## config.mk

```make
export PLATFORM = ihp-sg13g2
export DESIGN_NAME = spi_frame_tx
export DESIGN_NICKNAME = d
export VERILOG_FILES = /design/src/rtl/spi_tx_pkg.sv /design/src/rtl/spi_half_tick.sv /design/src/rtl/spi_frame_tx.sv
export SDC_FILE = /design/constraint.sdc
export NUM_CORES = 1
export LEC_CHECK = 0
export BUFFER_PORTS_ARGS = -buffer_cell sg13g2_buf_2
export CORE_MARGIN = 20
export CORE_UTILIZATION = 40
export DETAILED_ROUTE_END_ITERATION = 10
export PLACE_DENSITY = 0.68
export SLEW_MARGIN = 10
export SYNTH_ARGS = -nofsm -noshare
export SYNTH_HDL_FRONTEND = slang
export SYNTH_SLANG_ARGS = --single-unit
export TNS_END_PERCENT = 50
```

## constraint.sdc

```tcl
create_clock -name clk -period 2.2 [get_ports clk]
set_input_delay 0.55 -clock clk [delete_from_list [all_inputs] [get_ports clk]]
set_output_delay 0.55 -clock clk [all_outputs]
set_load 0.05 [all_outputs]
```

## src/rtl/spi_tx_pkg.sv

```systemverilog
// Shared definitions for the SPI frame initiators: FSM state codes,
// mode-0 line levels and default timing parameters.
package spi_tx_pkg;

    typedef logic [2:0] state_t;

    localparam state_t ST_IDLE  = 3'd0;
    localparam state_t ST_LEAD  = 3'd1;
    localparam state_t ST_HIGH  = 3'd2;
    localparam state_t ST_LOW   = 3'd3;
    localparam state_t ST_TRAIL = 3'd4;
    localparam state_t ST_GAP   = 3'd5;

    // Mode 0: SCLK idles low, chip select is active-low.
    localparam logic SCLK_IDLE    = 1'b0;
    localparam logic CSB_INACTIVE = 1'b1;

    localparam int DEFAULT_HALF_DIV   = 2;
    localparam int DEFAULT_GAP_CYCLES = 4;

endpackage

```

## src/rtl/spi_half_tick.sv

```systemverilog
// Loadable down-counter: o_tick is high for one cycle every (i_load+1) cycles,
// and the period restarts from i_load whenever i_restart is asserted.
module spi_half_tick #(
    parameter int CNT_W = 3
) (
    input  logic             clk,
    input  logic             reset,
    input  logic             i_restart,
    input  logic [CNT_W-1:0] i_load,
    output logic             o_tick
);

    logic [CNT_W-1:0] count_q;
    logic [CNT_W-1:0] count_d;

    always_comb begin
        // NOTE: give every always_comb output a default first so no path leaves it unassigned (no latch).
        count_d = count_q;
        if (i_restart || (count_q == '0)) begin
            count_d = i_load;
        end else begin
            count_d = count_q - 1'b1;
        end
    end

    always_ff @(posedge clk or posedge reset) begin
        if (reset) begin
            count_q <= '0;
        end else begin
            // NOTE: sequential state uses non-blocking assignment so all flops update together.
            count_q <= count_d;
        end
    end

    assign o_tick = (count_q == '0);

endmodule

```

## src/rtl/spi_frame_tx.sv

```systemverilog
// SPI mode-0 frame initiator: serialises a right-aligned payload MSB-first
// with fully registered CSB/SCLK/MOSI and an enforced CSB-high gap.
module spi_frame_tx
    import spi_tx_pkg::*;
#(
    parameter int MAX_BITS   = 48,
    parameter int HALF_DIV   = DEFAULT_HALF_DIV,
    parameter int GAP_CYCLES = DEFAULT_GAP_CYCLES,
    parameter int LEN_W      = $clog2(MAX_BITS + 1)
) (
    input  logic                clk,
    input  logic                reset,
    input  logic                i_valid,
    output logic                o_ready,
    input  logic [LEN_W-1:0]    i_len,
    input  logic [MAX_BITS-1:0] i_data,
    output logic                o_csb,
    output logic                o_sclk,
    output logic                o_mosi,
    output logic                o_busy,
    output logic                o_done
);

    localparam int TICK_MAX = (HALF_DIV > GAP_CYCLES) ? HALF_DIV : GAP_CYCLES;
    localparam int TICK_W   = $clog2(TICK_MAX + 1);

    localparam logic [LEN_W-1:0]  MAX_LEN    = LEN_W'(MAX_BITS);
    localparam logic [LEN_W-1:0]  LAST_BIT   = LEN_W'(1);
    localparam logic [TICK_W-1:0] PHASE_LOAD = TICK_W'(HALF_DIV - 1);
    localparam logic [TICK_W-1:0] GAP_LOAD   = TICK_W'(GAP_CYCLES - 1);

    state_t              state_q, state_d;
    logic [MAX_BITS-1:0] shift_q, shift_d;
    logic [LEN_W-1:0]    bits_q, bits_d;
    logic                csb_q, csb_d;
    logic                sclk_q, sclk_d;
    logic                mosi_q, mosi_d;
    logic                ready_q, ready_d;
    logic                busy_q, busy_d;
    logic                done_q, done_d;

    logic                accept;
    logic                tick;
    logic                restart;
    logic [TICK_W-1:0]   tick_load;
    logic [LEN_W-1:0]    len_clamped;
    logic [MAX_BITS-1:0] data_aligned;

    assign accept       = i_valid & ready_q;
    assign len_clamped  = (i_len > MAX_LEN) ? MAX_LEN : i_len;
    assign data_aligned = i_data << (MAX_LEN - len_clamped);

    // Every phase starts with a fresh count, so each lasts exactly its load+1 cycles.
    assign restart   = (state_d != state_q);
    assign tick_load = (state_d == ST_GAP) ? GAP_LOAD : PHASE_LOAD;

    spi_half_tick #(
        .CNT_W (TICK_W)
    ) u_half_tick (
        .clk       (clk),
        .reset     (reset),
        .i_restart (restart),
        .i_load    (tick_load),
        .o_tick    (tick)
    );

    always_comb begin
        state_d = state_q;
        shift_d = shift_q;
        bits_d  = bits_q;
        mosi_d  = mosi_q;
        done_d  = 1'b0;

        case (state_q)
            ST_IDLE: begin
                if (accept) begin
                    shift_d = data_aligned;
                    bits_d  = len_clamped;
                    if (len_clamped == '0) begin
                        state_d = ST_GAP;
                        done_d  = 1'b1;
                    end else begin
                        state_d = ST_LEAD;
                        mosi_d  = data_aligned[MAX_BITS-1];
                    end
                end
            end

            ST_LEAD: begin
                if (tick) state_d = ST_HIGH;
            end

            ST_HIGH: begin
                if (tick) begin
                    if (bits_q == LAST_BIT) begin
                        state_d = ST_TRAIL;
                    end else begin
                        // Next bit is presented on the falling edge, a full half-period before the rise.
                        state_d = ST_LOW;
                        shift_d = shift_q << 1;
                        bits_d  = bits_q - 1'b1;
                        mosi_d  = shift_q[MAX_BITS-2];
                    end
                end
            end

            ST_LOW: begin
                if (tick) state_d = ST_HIGH;
            end

            ST_TRAIL: begin
                if (tick) begin
                    state_d = ST_GAP;
                    done_d  = 1'b1;
                    mosi_d  = 1'b0;
                end
            end

            ST_GAP: begin
                if (tick) state_d = ST_IDLE;
            end

            default: begin
                state_d = ST_IDLE;
                mosi_d  = 1'b0;
            end
        endcase
    end

    always_comb begin
        csb_d   = ((state_d == ST_IDLE) || (state_d == ST_GAP)) ? CSB_INACTIVE : ~CSB_INACTIVE;
        sclk_d  = (state_d == ST_HIGH) ? ~SCLK_IDLE : SCLK_IDLE;
        ready_d = (state_d == ST_IDLE);
        busy_d  = (state_d != ST_IDLE);
    end

    always_ff @(posedge clk or posedge reset) begin
        if (reset) begin
            state_q <= ST_IDLE;
            shift_q <= '0;
            bits_q  <= '0;
            csb_q   <= CSB_INACTIVE;
            sclk_q  <= SCLK_IDLE;
            mosi_q  <= 1'b0;
            ready_q <= 1'b1;
            busy_q  <= 1'b0;
            done_q  <= 1'b0;
        end else begin
            state_q <= state_d;
            shift_q <= shift_d;
            bits_q  <= bits_d;
            csb_q   <= csb_d;
            sclk_q  <= sclk_d;
            mosi_q  <= mosi_d;
            ready_q <= ready_d;
            busy_q  <= busy_d;
            done_q  <= done_d;
        end
    end

    assign o_csb   = csb_q;
    assign o_sclk  = sclk_q;
    assign o_mosi  = mosi_q;
    assign o_ready = ready_q;
    assign o_busy  = busy_q;
    assign o_done  = done_q;

endmodule
```

## Word level (Yosys, flattened, before mapping)

Index checks and enable logic that the tools add are counted.

- Reduce and logical (&&, ||, !) cells: 12
- Bitwise logic cells: 2
- $lt $le $gt $ge: 1
- Shifts and indexed selects: 1
- Mux-type cells: 31
- $add $sub $neg: 3
- Equality and inequality tests: 14

Operators by type and width:

| operator | number |
|---|---|
| 47-bit 2-to-1 mux | 3 |
| 47-bit one-hot mux with 2 select lines | 1 |
| 48-bit by 6-bit left shift with 48-bit output | 1 |
| 3-bit 2-to-1 mux | 8 |
| 6-bit 2-to-1 mux | 4 |
| 3-bit one-hot mux with 5 select lines | 1 |
| 6-bit one-hot mux with 2 select lines | 1 |
| 1-bit 2-to-1 mux | 10 |
| 2-bit != test (second input constant) | 5 |
| 3-bit by 2-bit == test with 1-bit output (second input constant) | 3 |
| 3-bit == test (second input constant) | 3 |
| 3-bit logical NOT | 3 |
| 6-bit by 1-bit == test with 1-bit output (second input constant) | 1 |
| 6-bit greater-than comparator (second input constant) | 1 |
| 6-bit logical NOT | 1 |
| 6-bit AND reduction | 1 |
| 6-bit by 1-bit subtractor with 6-bit output (second input constant) | 1 |
| 6-bit subtractor (first input constant) | 1 |
| 1-bit one-hot mux with 4 select lines | 1 |
| 4-bit AND reduction | 1 |
| 3-bit by 1-bit == test with 1-bit output (second input constant) | 1 |
| 3-bit != test | 1 |
| 3-bit nonzero test | 1 |
| 3-bit OR reduction | 1 |
| 8 further kinds | 9 |

- Register bits after elaboration: 65
- Output and inout port bits: 6
- Bits of input ports: 57
- Logic and storage cells: 74

## Longest topological paths before layout

Gate-level depths: netlist (run 1).

- Depth in word-level cells: 9
- Gate-level depth with buffers: 11
- Depth with buffers taken out: 7

## Modules after synthesis

A second synthesis (run 1) with hierarchy kept.

- Cells, all modules: 1008
- Area, all modules: 13123.3 µm²

Modules (own cells, without submodules):

| module | cells each | instances | seq. area each (µm²) | area an instance (µm²) |
|---|---|---|---|---|
| spi_frame_tx | 989 | 1 | 3037.3 | 12836.7 |
| spi_half_tick | 19 | 1 | 147.0 | 286.6 |

## Worst setup path after synthesis (run 1)

OpenSTA, ideal clock, no wires.

- Path kind: input to register
- From: in i_len[1]
- To: reg mosi_q (netlist: o_mosi)
- Path buffers: 3
- Data arrival time: 1.704 ns
- Stages on the path: 10
- Required time: 2.065 ns
- Path slack: 0.361 ns
- Library setup time: 0.135 ns
- Cell sequence: buf_8 or3_1 buf_2 xnor2_1 nand2b_1 buf_8 mux4_1 a21o_1 a21oi_1 nor4_2

- Word-level cells in the longest chain between the ends: 7
- Elaborated cells between the ends (all ways): 10
- Classes of those cells: add/sub (1); order compare (1); eq/ne (1); shift (1); mux (4); reduce/logical (2)

RTL lines:

| what | line | text |
|---|---|---|
| start, declared | spi_frame_tx.sv:15 | `input logic [LEN_W-1:0] i_len,` |
| 6-bit greater-than comparator | spi_frame_tx.sv:50 | `assign len_clamped = (i_len > MAX_LEN) ? MAX_LEN : i_len;` |
| 6-bit 2-to-1 mux (*) | spi_frame_tx.sv:50 |  |
| 6-bit subtractor | spi_frame_tx.sv:51 | `assign data_aligned = i_data << (MAX_LEN - len_clamped);` |
| 48-bit by 6-bit left shift with 48-bit output | spi_frame_tx.sv:51 |  |
| 1-bit 2-to-1 mux | spi_frame_tx.sv:79 | `if (len_clamped == '0) begin` |
| 1-bit 2-to-1 mux | spi_frame_tx.sv:76 | `if (accept) begin` |
| 1-bit one-hot mux with 4 select lines | spi_frame_tx.sv:74 | `case (state_q)` |
| end signal, assigned | spi_frame_tx.sv:154 | `mosi_q <= mosi_d;` |
| end, declared | spi_frame_tx.sv:37 | `logic mosi_q, mosi_d;` |

Every way passes the cells marked *; elsewhere a longest branch is shown, timed or not. The select of a mux whose other input is x is not followed.
A chain may end at the register's enable or synchronous reset.

## Worst setup path in the final report (run 1)

- From: in i_len[0]
- To: reg shift_q[41]

- Word-level cells in the longest chain between the ends: 6

RTL lines:

| what | line | text |
|---|---|---|
| 6-bit greater-than comparator | spi_frame_tx.sv:50 |  |
| 6-bit 2-to-1 mux (*) | spi_frame_tx.sv:50 |  |
| 6-bit subtractor (*) | spi_frame_tx.sv:51 |  |
| 48-bit by 6-bit left shift with 48-bit output (*) | spi_frame_tx.sv:51 |  |
| 47-bit 2-to-1 mux (*) | spi_frame_tx.sv:76 |  |
| 47-bit one-hot mux with 2 select lines (*) | spi_frame_tx.sv:74 |  |
| end signal, assigned | spi_frame_tx.sv:150 | `shift_q <= shift_d;` |
| end, declared | spi_frame_tx.sv:33 | `logic [MAX_BITS-1:0] shift_q, shift_d;` |

Marks and branches as above.

==> key figures, run 1 <==
Clock tree
  – Worst skew pair latency: 290 ps
  – Post-CTS Hold Buffers: 0
  – H-tree depth: 4
  – Sink Count: between 60 and 70
  – CTS resizes: 0
  – TritonCTS Buffers: 17
  – Worst-path clk slew: about 30 ps
  – CTS tree: built
  – Clk root buf: buf_8
  – Worst-case clock buffer depth: 2
  – Postcts setup bufs: 0

Synth
  – Synth warn: 1
  – Cell taking the most area after synthesis: dfrbpq_1
  – #FFs+latches synth: 65
  – Top_reg_cell synth: dfrbpq_1
  – Simple-Gate Fraction of Synth Area: approximately a quarter
  – Xor-xnor portion of the synthesized cell area: less than 1%
  – Mapped Area: ~0.012 sq mm
  – Sequential area share after synthesis: approximately a quarter
  – Syn_nets: around 960
  – Mean Syn Cell Area: 13.4 sq um
  – Largest cells by area after synthesis: dfrbpq_1, o21ai_1, mux2_1
  – Synth Instances: approximately 900
  – Distinct cells, synth: 34
  – Compound-gate portion of the synthesized area: 24.6%
  – Top cell type's share of synthesized area: roughly a quarter
  – Multiplexer share of the synthesized area: 11.8%
  – Main combinational cell family by area after synthesis: simple AND/OR/NAND/NOR gates

Floorplan
  – Die Ht: about 210 um
  – Initial Util: roughly two fifths
  – Site row count: between 40 and 50
  – Die footprint: 0.0456 sq mm
  – Ports: 63
  – Chip Width: about 210 um
  – Num tapcells: 0
  – Core area: 0.0295 sq mm

STA
  – Fin crit period: between 1500 and 2000 ps
  – Max Freq: approximately 0.5 GHz
  – Max-fanout violation count: 1
  – Worst-Margin Slew: about 380 ps
  – Slew margin rel.: approximately 85%
  – Final Setup Violations: 0
  – Slew Limit Fails: 0
  – Tcrit/Tclk final: between 80% and 90%
  – Clock Skews: 3.86 ps
  – Setup TNS: 0 ps
  – RSZ-0062 raised after global routing: no
  – Final Hold Vio Count: 0

Power
  – Power Internal: approximately 4300 uW
  – Psw: between 1500 and 2000 uW
  – Seq pwr share: about two fifths
  – VDD IR-drop max: just under 10000 uV
  – Comb pwr share: between 30% and 40%
  – Power, Total: roughly 6300 uW
  – Clk network pwr share: between 20% and 30%
  – Net Sw Frac: 31.6%
  – PD cells: between 400 and 500 mW/mm^2
  – Leakage power total: around 1.0 uW

Global routing
  – Initial antenna violation count: 0
  – Largest net degree at the start of global routing: 17
  – First-pass GRT wire length: around 49000 um
  – Number of global-route vias before repair: between 7000 and 8000
  – Total gr overflow: 0
  – Total track usage: between 9 and 10%

Critical path
  – Worst reg2reg setup slack: 490 ps
  – Crit end category: flip-flop
  – Crit path kind: in2reg
  – Largest fanout on the critical path: 8
  – Reg2reg path depth: 8
  – Crit path required time: between 2000 and 2500 ps
  – CP startpoint kind: input pin
  – CP Data Arrival Time: ~2100 ps

Detailed routing
  – Post-Route WL: between 30000 and 40000 um
  – Vias: between 7000 and 8000
  – DRC: 0
  – Drt first pass iters: 5
  – Post-route ant nets: 0
  – WL per Instance: 29.2 um
  – Initial DRC count: ~480
  – Via density: about 7.0

Flow run
  – Max_cap viols: 0

Run status
  – Failing checks: fanout limit
  – Status: finished, violations left

Min path
  – Hold Path Stages: 2
  – Worst hold path class: reg2reg

Place
  – Post-DP HPWL: 25800 um
  – Placer congestion estimate: approximately 0.57
  – Buffers on Ports: between 60 and 70

Layout
  – N_diodes: 0
  – Most common cell after layout, fill and taps aside: buf_1
  – FILL cells: ~1900
  – Area of the multi-input gates: between 0.007 and 0.008 sq mm
  – Commonest non-fill, non-tap cells in the layout: buf_1, o21ai_1, buf_2, nor2_1, dfrbpq_1
  – Layout cell share with drive strength beyond 1: between 10% and 20%
  – Final Core Density: 46.8%
  – Area Growth Syn to Fin: 14.6%
  – Register area: roughly 0.0032 sq mm
  – Fin nets: approximately 1100
==> power groups by stage <==
stage / clock [uW] / sequential [uW] / combinational [uW]
after floorplan: 0 / 2480 / 1630
after global placement: 0 / 2500 / 2200
after detailed placement: 0 / 2510 / 2230
after CTS: 1570 / 2500 / 2240
after global routing: 1630 / 2530 / 2490
final: 1550 / 2500 / 2270
==> Yosys cell counts (2+ instances only) <==
cell type / n
nand2_1: 60
nand2b_1: 44
buf_1: 25
a221oi_1: 44
buf_8: 9
dfrbpq_1: 65
a21o_1: 19
nor2_1: 66
or3_1: 5
nor4_1: 4
buf_4: 20
nand3b_1: 3
nor3_1: 15
nand4_1: 21
nor2_2: 6
and2_1: 18
mux4_1: 13
nor3_2: 2
buf_2: 44
o21ai_1: 126
nand3_1: 56
nor2b_1: 13
and4_1: 4
mux2_1: 51
or2_1: 32
a22oi_1: 51
inv_1: 27
and3_1: 9
a21oi_1: 42
==> state kept, by name (all words and copies together) (netlist names) <==
register             flops
o_sclk                   1
o_busy                   1
bits_q                   6
u_half_tick.count_q      3
o_csb                    1
shift_q                 47
o_ready                  1
state_q                  3
o_done                   1
o_mosi                   1
==> cell families (layout without fill, tap and decap cells) <==
group / after synthesis / count (layout)
flip-flops: 65 / 65
multiplexers: 64 / 64
AND/OR/NAND/NOR: 360 / 360
XOR/XNOR: 2 / 2
AO/OA/AOI/OAI: 282 / 282
buffers and inverters: 126 / 301
==> path summary, 6_finish.rpt <==
| path | from | end |
|---|---|---|
| max | i_len[0] | shift_q[41] |
| min | shift_q[6] | shift_q[6] |
| max reg2reg | bits_q[1] | shift_q[25] |
| min reg2reg | shift_q[6] | shift_q[6] |
| max in group asynchronous | reset | bits_q[0] |
| min in group asynchronous | reset | u_half_tick.count_q[0] |
==> layout make-up <==
type	count	share of cell area, %
Multi-Input combinational cell	708	55.2
Inverter	28	1.12
Timing Repair Buffer	241	14.6
Clock buffer	17	5.43
Sequential cell	65	23.1
Clock inverter	15	0.592
==> per-stage QoR <==
| step | hold slack [ps] | cell area [sq um] | cells | worst slack, ps |
|---|---|---|---|---|
| 2_1_floorplan | 263 | 12000 | 899 | 305 |
| 3_3_place_gp | 274 | 13000 | 1042 | 12.1 |
| 3_5_place_dp | 280 | 13000 | 1042 | 6.59 |
| 4_1_cts | 287 | 13800 | 1074 | 311 |
| 5_1_grt | 301 | 13800 | 1074 | 167 |
| 6_report | 286 | 13800 | 1074 | 226 |
==> layer usage <==
metal   vias up  track usage [%]  wire [um]
Metal1     3673                -          -
Metal2     3514             21.8      14600
Metal3      338             15.1      14600
Metal4        6            0.470       2070
Metal5        -                0         34
==> worst max-delay path, stage by stage <==
cell and delay (ps):
buf_2 110, buf_1 140, nor4_1 360, o21ai_1 250, buf_2 170, nand2_1 100, nor2_2 60, buf_1 140
a22oi_1 160, a22oi_1 80
(Power assumes the default switching activity.)
==> run 2, diff against run 1 <==
--- a/config.mk
+++ b/config.mk
@@ -5,9 +5,11 @@
 export SDC_FILE = /design/constraint.sdc
 export NUM_CORES = 1
 export LEC_CHECK = 0
+export ABC_AREA = 1
 export BUFFER_PORTS_ARGS = -buffer_cell sg13g2_buf_2
 export CORE_MARGIN = 20
 export CORE_UTILIZATION = 40
+export CTS_CLUSTER_SIZE = 5
 export DETAILED_ROUTE_END_ITERATION = 10
 export PLACE_DENSITY = 0.68
 export SLEW_MARGIN = 10
==> constraint.sdc (replaced) <==
create_clock -name clk -period 2.1 [get_ports clk]
set_input_delay 0.525 -clock clk [delete_from_list [all_inputs] [get_ports clk]]
set_output_delay 0.525 -clock clk [all_outputs]
set_load 0.05 [all_outputs]
==> run 2 against run 1 <==
The run still ends with fanout limit unresolved. Sequential share of layout area barely moved. Utilization rose by 1.4 points. Register-to-register slack got worse by 140 ps. Critical path type unchanged.
==> key figures, run 2 <==
Critical path
  – Reg2reg path depth: 11 (+3)
  – Crit path required time: 2260 ps (-100 ps)
  – Crit end category: flip-flop
  – Critical path, cell by cell: buf_2 > nand2_2 > inv_2 > nor2_2 > inv_2 > nor2_2 > buf_8 > buf_1 > nand2_1 > nand2_1 > nand2_1 > nand3_1 > nand3_1 > a21o_1 > a21oi_1
  – Crit path kind: in2reg
  – CP startpoint kind: input pin
  – Largest fanout on the critical path: 8 (unchanged)
  – Crit Reg-Reg Startpoint: bits_q[0]
  – Worst reg2reg setup slack: 350 ps (-140 ps)
  – Worst path slowest cell: nor2_2
  – CP Launch Point: i_len[5]
  – Crit-path most repeated cell: nand2_1
  – Worst stage delay on the critical path: 180 ps (-180 ps)
  – Reg2reg end: shift_q[25]
  – CP Data Arrival Time: 1990 ps (-140 ps)
  – End point of the critical path: shift_q[39]

Layout
  – FILL cells: 1807 (-2.6%)
  – Layout cell share with drive strength beyond 1: 11.5% (+0.14 points)
  – Commonest non-fill, non-tap cells in the layout: nand2_1, nand3_1, buf_1, inv_1, buf_2
  – Post-route cell area: 0.0138 sq mm (about the same)
  – Register area: 0.00318 sq mm (unchanged)
  – Area Growth Syn to Fin: 16.5%
  – Largest regs: shift_q: 47 flops, bits_q: 6 flops
  – Area of the multi-input gates: 0.00719 sq mm (-5.6%)
  – N_diodes: 0 (unchanged)
  – Final Core Density: 48.2% (+1.4 points)
  – Max reg flops: 47 (unchanged)
  – Fin nets: 1314 (+18%)
  – Most flops, register: shift_q
  – Most common cell after layout, fill and taps aside: nand2_1

Floorplan
  – Core area: 0.0286 sq mm (-3.0%)
  – Chip Width: 212 um (-0.68%)
  – Die Ht: 212 um (-0.68%)
  – Site row count: 44 (-2.2%)
  – Ports: 63 (unchanged)
  – Initial Util: 41.4% (+0.58 points)
  – Die footprint: 0.0450 sq mm (-1.3%)
  – Num tapcells: 0 (unchanged)

Synth
  – Top cell type's share of synthesized area: 26.9% (+0.44 points)
  – Largest cells by area after synthesis: dfrbpq_1, nand2_1, nand3_1
  – #FFs+latches synth: 65 (unchanged)
  – Leading cell type by number of instances after synthesis: nand2_1
  – Synth Instances: 1086 (+21%)
  – Distinct cells, synth: 30 (-12%)
  – Sequential area share after synthesis: 26.9% (+0.44 points)
  – Cell taking the most area after synthesis: dfrbpq_1
  – Mean Syn Cell Area: 10.9 sq um (-19%)
  – Commonest cells in the netlist: nand2_1, nand3_1, inv_1, a21oi_1, dfrbpq_1
  – Top_reg_cell synth: dfrbpq_1
  – Mapped Area: 0.0118 sq mm (-1.7%)
  – Syn_nets: 1143 (+20%)
  – Synth warn: 1 (unchanged)

Detailed routing
  – WL per Instance: 23.4 um (-20%)
  – Initial DRC count: 416 (-13%)
  – Vias: 7658 (+1.7%)
  – Via density: 6.03 (-14%)
  – DRC: 0 (unchanged)
  – Post-route ant nets: 0 (unchanged)
  – Post-Route WL: 29700 um (-5.2%)
  – Drt first pass iters: 5 (unchanged)

Clock tree
  – Clk root buf: buf_8
  – Sink Count: 65 (unchanged)
  – TritonCTS Buffers: 17 (unchanged)
  – Post-CTS Hold Buffers: 0 (unchanged)
  – Worst skew pair latency: 290 ps (about the same)
  – Worst-path clk slew: 30 ps (about the same)
  – CTS tree: built
  – H-tree depth: 4 (unchanged)
  – Worst-case clock buffer depth: 2 (unchanged)
  – Postcts setup bufs: 0 (unchanged)
  – CTS resizes: 0 (unchanged)

Global routing
  – Number of global-route vias before repair: 7549 (+1.1%)
  – Initial antenna violation count: 0 (unchanged)
  – Largest net degree at the start of global routing: 17 (unchanged)
  – First-pass GRT wire length: 47200 um (-2.7%)
  – Total gr overflow: 0 (unchanged)
  – Total track usage: 8.89% (-0.26 points)

Min path
  – Worst hold path class: reg2reg
  – Worst min-delay path startpoint: bits_q[4]
  – Hold Path Stages: 2 (unchanged)

STA
  – Fin crit period: 1830 ps
  – Worst-Margin Slew: 326 ps (-55.7 ps)
  – Clock Skews: 5.21 ps (+1.35 ps)
  – Max Freq: about 0.55 GHz
  – Tcrit/Tclk final: approximately 87%
  – RSZ-0062 raised after global routing: no
  – Slew margin rel.: 87.0% (+2.2 points)
  – Max-fanout violation count: 1 (unchanged)
  – Final Setup Violations: 0 (unchanged)
  – Slew Limit Fails: 0 (unchanged)
  – Final Hold Vio Count: 0 (unchanged)

Run status
  – Status: finished, violations left
  – Failing checks: fanout limit

Power
  – Leakage power total: 0.988 uW (-5.5%)
  – PD cells: 470 mW/mm^2 (+2.5%)
  – VDD IR-drop max: 13900 uV (+41%)

Place
  – Area after DPL: 0.0130 sq mm (about the same)
  – Placer congestion estimate: 0.558 (-2.8%)
  – Buffers on Ports: 62 (unchanged)
  – Post-DP HPWL: 24900 um (-3.3%)

Flow run
  – Max_cap viols: 0 (unchanged)
[run 2: cell types whose count changed in the layout (fill, tap and decap cells not counted), moves of 41 or more]
cell / change
nand2_1: +286
nand3_1: +170
o21ai_1: -83
inv_1: +58
mux2_1: -51
a221oi_1: -41
[run 2: area by class of cell]
type / instances / share of cell area, %
Clock buffer: 17 / 5.43
Timing Repair Buffer: 229 / 14.9
Multi-Input combinational cell: 850 / 52.2
Sequential cell: 65 / 23.1
Inverter: 94 / 3.86
Clock inverter: 15 / 0.592
[run 2: per-layer routing]
| metal | routed length, um | up-vias | global-route usage, % |
|---|---|---|---|
| Metal1 | - | 3970 | - |
| Metal2 | 14800 | 3473 | 21.6 |
| Metal3 | 13800 | 211 | 14.7 |
| Metal4 | 1050 | 4 | 0 |
| Metal5 | 20 | - | 0 |
[run 2: power by group]
group | total [uW] | internal, uW | switching, uW
clock network | 1640 | 1160 | 480
logic | 2200 | 799 | 1400
registers | 2640 | 2450 | 189
total | 6470 | 4410 | 2070
[run 2: worst max-delay path, delay by kind of cell]
family | cells | cell delay [ps]
simple gates | 8 | 750
buf+inv | 5 | 460
compound gates | 2 | 230
[run 2: kinds of logic (layout without fill, tap and decap cells)]
logic type / count (synthesis) / count (layout) / share of synthesized area (%)
flip-flops: 65 / 65 / 26.9
buffers and inverters: 171 / 355 / 12.4
AND/OR/NAND/NOR: 679 / 679 / 46.5
XOR/XNOR: 2 / 2 / 0.245
AO/OA/AOI/OAI: 169 / 169 / 14.0
[run 2: how the worst min path moves through the flow]
stage | end | slack (ps)
floorplan | u_half_tick.count_q[2] | 260
global placement | u_half_tick.count_q[2] | 270
detailed placement | shift_q[4] | 280
CTS | shift_q[15] | 290
global route | shift_q[7] | 310
finish | bits_q[4] | 290
[run 2: through the flow]
step,total power [uW],hold slack [ps],cells,setup TNS [ps],worst slack [ps]
finish,6470,288,1270,0,269
global route,6830,305,1270,0,110
CTS,6470,292,1270,0,273
detailed placement,4800,283,1238,-19.5,-19.5
global placement,4770,268,1238,0,33.8
floorplan,4140,257,1086,0,230
==> run 3, diff against run 2 <==
--- a/config.mk
+++ b/config.mk
@@ -11,6 +11,7 @@
 export CORE_UTILIZATION = 40
 export CTS_CLUSTER_SIZE = 5
 export DETAILED_ROUTE_END_ITERATION = 10
+export GPL_TIMING_DRIVEN = 0
 export PLACE_DENSITY = 0.68
 export SLEW_MARGIN = 10
 export SYNTH_ARGS = -nofsm -noshare
==> run 3 against run 2 <==
The run still ends with fanout limit unresolved. Largest power group unchanged. Largest cell class unchanged. Wire length rose by 17%. Cell count rose by 0.55%. First-iteration DRC count rose by 23%. Critical path type unchanged. Total power rose by 2.7%. Via count rose by 5.1%. Critical endpoint is now shift_q[35]. Setup slack got worse by 230 ps.
==> key figures, run 3 (synthesized netlist as in run 2, its figures left out) <==
STA
  – Worst-Margin Slew: 329 ps (+3.56 ps)
  – Final Hold Vio Count: 0 (unchanged)
  – Max-fanout violation count: 1 (unchanged)
  – Slew Limit Fails: 0 (unchanged)
  – Clock Skews: 9.42 ps (+4.21 ps)
  – Final Setup Violations: 0 (unchanged)
  – Fin crit period: 2060 ps (+232 ps)
  – Tcrit/Tclk final: 98.2% (+11 points)
  – Slew margin rel.: 86.9% (-0.14 points)
  – Setup ws final: 37.1 ps (-232 ps)
  – Max Freq: 0.485 GHz (-11%)

Critical path
  – Largest fanout on the critical path: 8 (unchanged)
  – Critical path, cell by cell: buf_4 > nand2_2 > buf_8 > buf_8 > nand2_2 > inv_2 > nor2_2 > inv_2 > nor2_1 > nand2b_2 > buf_8 > buf_2 > buf_2 > buf_2 > a21oi_1 > o21ai_1 > a21oi_1
  – Worst path slowest cell: nand2b_2
  – Crit Reg-Reg Startpoint: bits_q[0]
  – CP Data Arrival Time: 2220 ps (+230 ps)
  – CP Launch Point: i_len[4]
  – Worst stage delay on the critical path: 160 ps (-20 ps)
  – Crit path required time: 2260 ps (about the same)
  – Crit path kind: in2reg
  – Reg2reg end: shift_q[19]
  – Crit end category: flip-flop
  – Worst reg2reg setup slack: 220 ps (-130 ps)
  – CP startpoint kind: input pin
  – End point of the critical path: shift_q[35]
  – Reg2reg path depth: 14 (+3)

Floorplan
  – Site row count: 44 (unchanged)
  – Initial Util: 41.4% (unchanged)
  – Ports: 63 (unchanged)
  – Chip Width: 212 um (unchanged)
  – Core area: 0.0286 sq mm (unchanged)
  – Num tapcells: 0 (unchanged)
  – Die footprint: 0.0450 sq mm (unchanged)
  – Die Ht: 212 um (unchanged)

Layout
  – Fin nets: 1321 (+0.53%)
  – Commonest non-fill, non-tap cells in the layout: nand2_1, nand3_1, buf_2, inv_1, buf_1
  – Layout cell share with drive strength beyond 1: 16.3% (+4.8 points)
  – Area Growth Syn to Fin: 20.1%
  – Most flops, register: shift_q
  – Most common cell after layout, fill and taps aside: nand2_1
  – Largest regs: shift_q: 47 flops, bits_q: 6 flops
  – Post-route cell area: 0.0142 sq mm (+3.1%)
  – N_diodes: 0 (unchanged)
  – Final Core Density: 49.7% (+1.5 points)
  – Max reg flops: 47 (unchanged)

Min path
  – Worst min-delay path startpoint: u_half_tick.count_q[2]
  – Worst hold path class: reg2reg

Clock tree
  – Sink Count: 65 (unchanged)
  – H-tree depth: 4 (unchanged)
  – Worst-case clock buffer depth: 2 (unchanged)
  – Worst skew pair latency: 290 ps (about the same)
  – CTS tree: built
  – Worst-path clk slew: 30 ps (about the same)
  – Clk root buf: buf_8
  – TritonCTS Buffers: 17 (unchanged)

Place
  – Area after DPL: 0.0130 sq mm (+0.46%)
  – Buffers on Ports: 61 (-1.6%)
  – Placer congestion estimate: 0.550 (-1.6%)
  – Pre-CTS setup slack: -897 ps (-877 ps)
  – Post-DP HPWL: 28700 um (+15%)

Global routing
  – Largest net degree at the start of global routing: 17 (unchanged)
  – Initial antenna violation count: 0 (unchanged)
  – Total track usage: 10.2% (+1.3 points)
  – Number of global-route vias before repair: 7890 (+4.5%)
  – First-pass GRT wire length: 52900 um (+12%)
  – Total gr overflow: 0 (unchanged)

Detailed routing
  – Post-route ant nets: 0 (unchanged)
  – Post-Route WL: 34700 um (+17%)
  – Via density: 6.30 (+4.5%)
  – Vias: 8045 (+5.1%)
  – DRC: 0 (unchanged)
  – Drt first pass iters: 4 (-1)
  – WL per Instance: 27.2 um (+16%)
  – Initial DRC count: 513 (+23%)

Run status
  – Failing checks: fanout limit
  – Status: finished, violations left

Power
  – PD cells: 468 mW/mm^2 (-0.36%)
  – VDD IR-drop max: 9300 uV (-33%)
  – Leakage power total: 0.968 uW (-2.0%)

Flow run
  – Max_cap viols: 0 (unchanged)
## run 3: worst min path at each step
stage	to	slack [ps]	cells after the start
final	u_half_tick.count_q[2]	280	2
after global routing	u_half_tick.count_q[2]	300	2
after CTS	u_half_tick.count_q[2]	280	2
after detailed placement	u_half_tick.count_q[2]	270	2
after global placement	u_half_tick.count_q[2]	270	2
after floorplan	u_half_tick.count_q[2]	260	2
## run 3: through the flow
step | hold WS, ps | power (uW) | TNS [ps] | std cells
global route | 297 | 6990 | -12.8 | 1277
detailed placement | 271 | 4900 | -29530 | 1233
finish | 278 | 6650 | 0 | 1277
CTS | 279 | 6580 | 0 | 1267
floorplan | 257 | 4140 | 0 | 1086
global placement | 270 | 4770 | -18290 | 1147
## run 3: metal layers
| metal | track usage, % | vias up | wire, um |
|---|---|---|---|
| Metal5 | 0 | - | 89 |
| Metal4 | 0.0789 | 18 | 1960 |
| Metal3 | 17.3 | 362 | 16500 |
| Metal2 | 24.3 | 3672 | 16200 |
| Metal1 | - | 3993 | - |
## run 3: timing repair
action | 4_1_cts | 5_1_grt
setup buffers | 2 | 10
resized for setup | 41 | 35
hold buffers | 0 | 0
setup endpoints to repair | 45 | 35
gates cloned | 0 | 0
endpoints found under the hold margin | 0 | 0
pin swaps | 8 | 20
## run 3: worst max-delay path, delay by kind of cell
family | cells | cell delay, ps
AO/OA/AOI/OAI | 3 | 330
buffers and inverters | 9 | 880
AND/OR/NAND/NOR | 5 | 480
## run 3: report_power, final
part | switching [uW] | internal [uW] | total (uW)
Clock | 465 | 1160 | 1620
Sequential | 178 | 2450 | 2630
Combinational | 1530 | 875 | 2400
## run 3: cell type report
class                           instances  area (sq um)
Buffer                                 77           953
Clock buffer                           17           749
Clock inverter                         15          81.6
Fill cell                            1798         14400
Inverter                               94           533
Multi-Input combinational cell        850          7250
Sequential cell                        65          3180
Timing Repair Buffer                  159          1470
